## config.mk

```make
export PLATFORM = ihp-sg13g2
export DESIGN_NAME = norm_collector
export DESIGN_NICKNAME = d
export VERILOG_FILES = /design/src/rtl/norm_collector.sv
export SDC_FILE = /design/constraint.sdc
export NUM_CORES = 1
export LEC_CHECK = 0
export BUFFER_PORTS_ARGS = -buffer_cell sg13g2_buf_4
export CAP_MARGIN = 20
export CORE_MARGIN = 17
export CORE_UTILIZATION = 30
export DETAILED_ROUTE_END_ITERATION = 8
export GPL_TIMING_DRIVEN = 0
export PLACE_DENSITY = 0.59
export SLEW_MARGIN = 20
export SYNTH_ARGS = -nofsm -noshare
export SYNTH_HDL_FRONTEND = slang
export SYNTH_SLANG_ARGS = --single-unit
```

## constraint.sdc

```tcl
create_clock -name clk -period 1.3 [get_ports clk]
set_input_delay 0.13 -clock clk [delete_from_list [all_inputs] [get_ports clk]]
set_output_delay 0.13 -clock clk [all_outputs]
set_load 0.01 [all_outputs]
```

## src/rtl/norm_collector.sv

```systemverilog
// Packs serial normalized elements from two streams into saturated row words and
// buffers completed rows in a small first-word-fall-through FIFO with a valid/ready output.
module norm_collector #(
  parameter int COL   = 8,
  parameter int W_IN  = 16,
  parameter int W_OUT = 8,
  parameter int DEPTH = 4
) (
  input  logic                       clk,
  input  logic                       reset,
  input  logic                       norm_valid,
  input  logic [W_IN-1:0]            psum_norm_1,
  input  logic [W_IN-1:0]            psum_norm_2,
  output logic                       m_valid,
  input  logic                       m_ready,
  output logic [COL*W_OUT-1:0]       m_data_1,
  output logic [COL*W_OUT-1:0]       m_data_2,
  output logic [$clog2(DEPTH+1)-1:0] fifo_count,
  output logic                       overflow,
  output logic [15:0]                row_count
);

  localparam int BW = (COL > 1) ? $clog2(COL) : 1;
  localparam int PW = $clog2(DEPTH);
  localparam int CW = $clog2(DEPTH + 1);
  localparam int RW = COL * W_OUT;

  // Any set bit above the output width means the value exceeds the output range (W_IN > W_OUT).
  function automatic logic [W_OUT-1:0] sat(input logic [W_IN-1:0] x);
    if (x[W_IN-1:W_OUT] != '0) return {W_OUT{1'b1}};
    return x[W_OUT-1:0];
  endfunction

  logic [BW-1:0]    bcnt;
  logic [RW-1:0]    asm_1, asm_2;
  logic [RW-1:0]    row_1, row_2;
  logic [W_OUT-1:0] s1, s2;
  logic [RW-1:0]    mem_1 [DEPTH];
  logic [RW-1:0]    mem_2 [DEPTH];
  logic [PW-1:0]    wr_ptr, rd_ptr;
  logic [CW-1:0]    count, count_nxt;
  logic             valid_q;
  logic             last, push, pop, full, push_ok;

  assign s1      = sat(psum_norm_1);
  assign s2      = sat(psum_norm_2);
  assign last    = (bcnt == BW'(COL - 1));
  assign push    = norm_valid && last;
  assign pop     = valid_q && m_ready;
  assign full    = (count == CW'(DEPTH));
  assign push_ok = push && (!full || pop);

  // The final beat bypasses the assembly register so the row is pushed on that same edge.
  always_comb begin
    row_1 = asm_1;
    row_2 = asm_2;
    row_1[(COL-1)*W_OUT +: W_OUT] = s1;
    row_2[(COL-1)*W_OUT +: W_OUT] = s2;
  end

  always_comb begin
    count_nxt = count;
    if (push_ok && !pop)
      count_nxt = count + 1'b1;
    else if (pop && !push_ok)
      count_nxt = count - 1'b1;
  end

  always_ff @(posedge clk) begin
    if (reset) begin
      bcnt      <= '0;
      wr_ptr    <= '0;
      rd_ptr    <= '0;
      count     <= '0;
      valid_q   <= 1'b0;
      overflow  <= 1'b0;
      row_count <= '0;
    end else begin
      if (norm_valid)
        bcnt <= last ? '0 : bcnt + 1'b1;
      if (push_ok) begin
        wr_ptr    <= wr_ptr + 1'b1;
        row_count <= row_count + 16'd1;
      end
      if (pop)
        rd_ptr <= rd_ptr + 1'b1;
      if (push && !push_ok)
        overflow <= 1'b1;
      count   <= count_nxt;
      valid_q <= (count_nxt != '0);
    end
  end

  // Data storage needs no reset: bcnt and the FIFO pointers qualify everything.
  always_ff @(posedge clk) begin
    if (norm_valid) begin
      asm_1[int'(bcnt)*W_OUT +: W_OUT] <= s1;
      asm_2[int'(bcnt)*W_OUT +: W_OUT] <= s2;
    end
    if (push_ok) begin
      mem_1[wr_ptr] <= row_1;
      mem_2[wr_ptr] <= row_2;
    end
  end

  assign m_valid    = valid_q;
  assign m_data_1   = mem_1[rd_ptr];
  assign m_data_2   = mem_2[rd_ptr];
  assign fifo_count = count;

endmodule

```

After elaboration in Yosys (flattened, before gate mapping)

Memories as Yosys holds them, arrays and structs flattened. A register that Yosys moved wholly into a read port is not among the register bits.
Cells that the tools add are included.

Add/subtract/negate cells: 7
Equality and inequality tests: 2
Shift operators: 3
Mux-type cells: 17
Reductions and logical operators: 13

Operators with widths:

| operator                  | count |
|---|---|
| $bwmux W64                | 2 |
| $shiftx A8 B33 Y64        | 2 |
| $shift A8 B33 Y64 const A | 1 |
| $neg A6 Y33               | 1 |
| $mux W8                   | 4 |
| $add A16 B1 Y16 const B   | 1 |
| $reduce_bool A8 Y1        | 2 |
| $mux W3                   | 3 |
| $mux W2                   | 4 |
| $add A3 B1 Y3 const B     | 2 |
| $eq A3 B3 Y1 const B      | 2 |
| $logic_and A1 B1 Y1       | 6 |
| $add A2 B1 Y2 const B     | 2 |
| $mux W1                   | 4 |
| $logic_not A1 Y1          | 3 |
| $reduce_bool A3 Y1        | 1 |
| $sub A3 B1 Y3 const B     | 1 |
| $logic_or A1 B1 Y1        | 1 |

Register bits: 156
Bits in writable memories: 512
Memories kept: 2

Memories:

| memory | depth | width | rd ports | clocked after memory_dff | write ports | RTL line | RTL |
|---|---|---|---|---|---|---|---|
| mem_1  | 4     | 64    | 1        | 1                        | 1           | 38       | `logic [RW-1:0] mem_1 [DEPTH];` |
| mem_2  | 4     | 64    | 1        | 1                        | 1           | 39       | `logic [RW-1:0] mem_2 [DEPTH];` |

Logic depth before layout (Yosys ltp)

Word-level depth: 9
Gate-level depth with buffers: 9

Worst setup path after synthesis

Ideal clock, no wire load.

Path kind: register -> register
From: register valid_q, in the netlist m_valid
To: memory mem_1[3][10] in the netlist's numbering
Arrival: 1.106 ns
Slack: 0.072 ns
Stages on the path, launching flop included: 10
Path buffers: 5
Clock period less this slack: 1.228 ns
Cells stage by stage: dfrbpq_1 > nand2_2 > buf_8 > nand3_1 > buf_8 > and4_1 > buf_4 > buf_16 > buf_16 > mux2_1

Longest elaborated chain between the ends: 5

RTL lines:

| what                          | RTL line | RTL |
|---|---|---|
| start: declaration            | 42       | `logic valid_q;` |
| start signal: assignment      | 90       | `valid_q <= (count_nxt != '0);` |
| $logic_and A1 B1 Y1           | 49       | `assign pop = valid_q && m_ready;` |
| $logic_or A1 B1 Y1            | 51       | `assign push_ok = push && (!full \|\| pop);` |
| $logic_and A1 B1 Y1           | 51       |  |
| $mux W1                       | 100      | `if (push_ok) begin` |
| $mux W1 (implied by the code) | 101      | `mem_1[wr_ptr] <= row_1;` |
| end: declaration              | 38       |  |

No other way between the ends.

Worst setup path after layout

From: register bcnt[0]
To: memory mem_1[2][5] in the netlist's numbering

Longest elaborated chain between the ends: 5

RTL lines:

| what                          | RTL line | RTL |
|---|---|---|
| start: declaration            | 34       | `logic [BW-1:0] bcnt;` |
| start signal: assignment      | 80       | `bcnt <= last ? '0 : bcnt + 1'b1;` |
| $eq A3 B3 Y1                  | 47       | `assign last = (bcnt == BW'(COL - 1));` |
| $logic_and A1 B1 Y1           | 48       | `assign push = norm_valid && last;` |
| $logic_and A1 B1 Y1           | 51       |  |
| $mux W1                       | 100      |  |
| $mux W1 (implied by the code) | 101      |  |

No other way between the ends.

==> run metrics <==
status finished, violations left; failing checks fanout limit, setup timing; Worst R2R End mem_1[2][5]; Final Core Density 0.423; fill cell count 9883; Hold Path Class in2reg; Worst Max-Slew Pin Slew 259 ps; Slew headroom 0.897; Crit. path cell count 10; Fmax 0.662 GHz; Syn Area/Cell 27.1 sq um; commonest non-fill, non-tap cell in the layout tiehi; Critical Path RT ~1500 ps; max-slew violations 0; peak supply drop 0.0170 V; clock transition at the registers of the reported paths 30 ps; layout cell share with drive strength beyond 1 0.210; # nets final about 3200; Worst path top cell family by delay buffers and inverters; worst setup path class reg2reg; worst hold path depth 4; Layout Skew 35.0 ps; max-fanout violation count 1; Metal2 WL 59.0 mm; root buffer cell buf_16; LEAKAGE 7170 nW; hpwl dp between 70 and 80 mm; Max Used Layer Metal5; most frequent cells in the layout 654 x tiehi, 646 x dfrbpq_1, 527 x mux2_1; number of synthesized register bits 654; register area about 32000 sq um; Die ar. about 210000 sq um; Worst EP arrival 1750 ps; FF-to-FF Start bcnt[0]; Tmin final 1510 ps; Worst path slowest cell or4_1; CP bufs+invs 7; CTS buffer count 99; Yosys warning total 1; port bufs 182; Max H-tree Level 4; area delta synth->final 39.2%; Fin Setup TNS -71560 ps; library cells used by synthesis 35; Metal4 WL 1.02 mm; largest net degree at the start of global routing 17; ANT cells 0; cell taking the most area after synthesis dfrbpq_1; Die Span X 459 microns; CTS Sinks 654; IO Count around 190; Synth top area share 0.592; final worst slack -210 ps; Hold EP rd_ptr[1]; row count approximately 110; Routed WL 114 mm; reg2reg path depth 10; final setup fails 642; Critical Path Most Common Cell buf_16; core area 178000 sq um; footprint of the multi-input gates about 18000 sq um; grt ovf 0; number of DRC markers in iteration 0 754; vias per cell 5.45; Final Wtd Congestion 0.506; post-route ant nets 0; drc violations 0; RSZ-0062 raised after global routing yes; antenna violations before repair 0; Max Fanout on Critical Path 8; Mapped Cells 1997; routed vias 17500; Longest Clk Path Bufs 3; Worst Setup End Kind flop; cells along the critical path buf_16 > nand4_1 > buf_4 > or4_1 > buf_8 > buf_16 > buf_16 > buf_16 > buf_16 > mux2_1; tap cells 0; final hold violations 0; average wire per cell in the routed design 35.4 microns; Hold WS 79.4 ps; final period utilization 1.16; Initial Utilization 0.304; flop-to-flop setup slack -210 ps; beginning of the worst hold path m_ready; Max Cap Viol 0; DR pass1 iterations 4; WL Metal3 53.5 mm; GRT Total Usage 0.0685; Seq/Total Area, Yosys 0.592; Pwr Density 650 nW/um^2; worst-skew pair later-pin latency 370 ps; vias in the first global route 19300; Largest stage delay, worst path roughly 210 ps; first-pass GRT wire length 161 mm; Startpoint Class flop; vertical die dimension 459 microns; Cell Area, Synth 54100 sq um; top cells by area, synth dfrbpq_1 59%, mux2_1 18%, mux4_1 9.0%; CTS tree built
sequential cells by signal, summed over array words and instances, names as in the netlist, named ones only:
signal,cells
asm_1,56
fifo_count,3
row_count,16
mem_2,256
wr_ptr,2
overflow,1
rd_ptr,2
m_valid,1
asm_2,56
bcnt,3
mem_1,256
per-layer routing:
metal / track usage / vias to the layer above
Metal1: - / 9478
Metal2: 0.156 / 7891
Metal3: 0.120 / 131
Metal4: 0.000275 / 7
Metal5: 0 / -
power by group:
group	switching, mW	internal [mW]	total (mW)
clock	6.33	12.6	18.9
sequential	0.0841	28.1	28.2
combinational	1.20	0.648	1.85
metrics by stage:
step | std cells | total power [mW] | cell area, sq um | worst slack [ps]
global route | 3211 | 50.1 | 75300 | -319
floorplan | 2650 | 29.5 | 58900 | 72.0
CTS | 3159 | 49.0 | 73500 | -251
detailed placement | 2944 | 30.1 | 62300 | -1080
global placement | 2832 | 30.1 | 61500 | -443
finish | 3211 | 48.9 | 75300 | -210
cell usage after synthesis:
cell type  number
a21o_1          1
a21oi_1        87
a221oi_1        1
a22oi_1         1
and3_1          1
and3_2          1
and4_1          3
buf_1         169
buf_16         43
buf_2          55
buf_4          14
buf_8          16
dfrbpq_1      654
inv_1           5
mux2_1        527
mux4_1        128
nand2_1        39
nand2_2         1
nand2b_1        3
nand3_1        12
nand3b_1        4
nand4_1         8
nor2_1        128
nor2_2          1
nor2b_1        12
nor3_1          7
nor4_1          8
nor4_2          1
o21ai_1        36
or2_1          17
or3_1           3
or4_1           4
tiehi           1
xnor2_1         2
xor2_1          4
worst reg2reg max path, stage delays in order (launching register included):
cell and delay [ps]:
dfrbpq_2 200, buf_16 80, nand4_1 190, buf_4 140
or4_1 210, buf_8 100, buf_16 90, buf_16 90
buf_16 80, buf_16 80, mux2_1 140
timing repair:
action                     in CTS  in global routing
pin swaps                      16                 10
hold buffers                    1                  0
hold endpoints to repair        3                  0
resized for setup             517                176
setup buffers                 108                 87
setup endpoints to repair     755                747
worst max-delay path by stage:
stage	start	to	slack [ps]
finish	bcnt[0]	mem_1[2][5]	-210
global placement	flop	m_data_2[50]	-440
global route	flop	m_data_2[50]	-320
detailed placement	m_valid	mem_1[0][56]	-1080
CTS	flop	m_data_2[50]	-250
floorplan	m_valid	mem_1[3][10]	70
logic make-up after synthesis:
logic type,Yosys count,synth area share
muxes,655,0.267
xor gates and xnor gates,6,0.00161
AOI/OAI and AO/OA,126,0.0213
buffers and inverters,302,0.0792
DFF,654,0.592
other,1,0.000134
and+or+nand+nor,253,0.0390
cell type report:
| class | count | area share |
|---|---|---|
| tie cells | 654 | 0.0630 |
| plain buffers | 275 | 0.0590 |
| inverters | 5 | 0.000361 |
| clock inverters | 1 | 0.0000964 |
| repair buffers | 469 | 0.147 |
| flip-flops and latches | 654 | 0.426 |
| multi-input cells | 1040 | 0.237 |
| clock buffers | 113 | 0.0681 |
No activity file was read; power rests on OpenSTA's default activity.
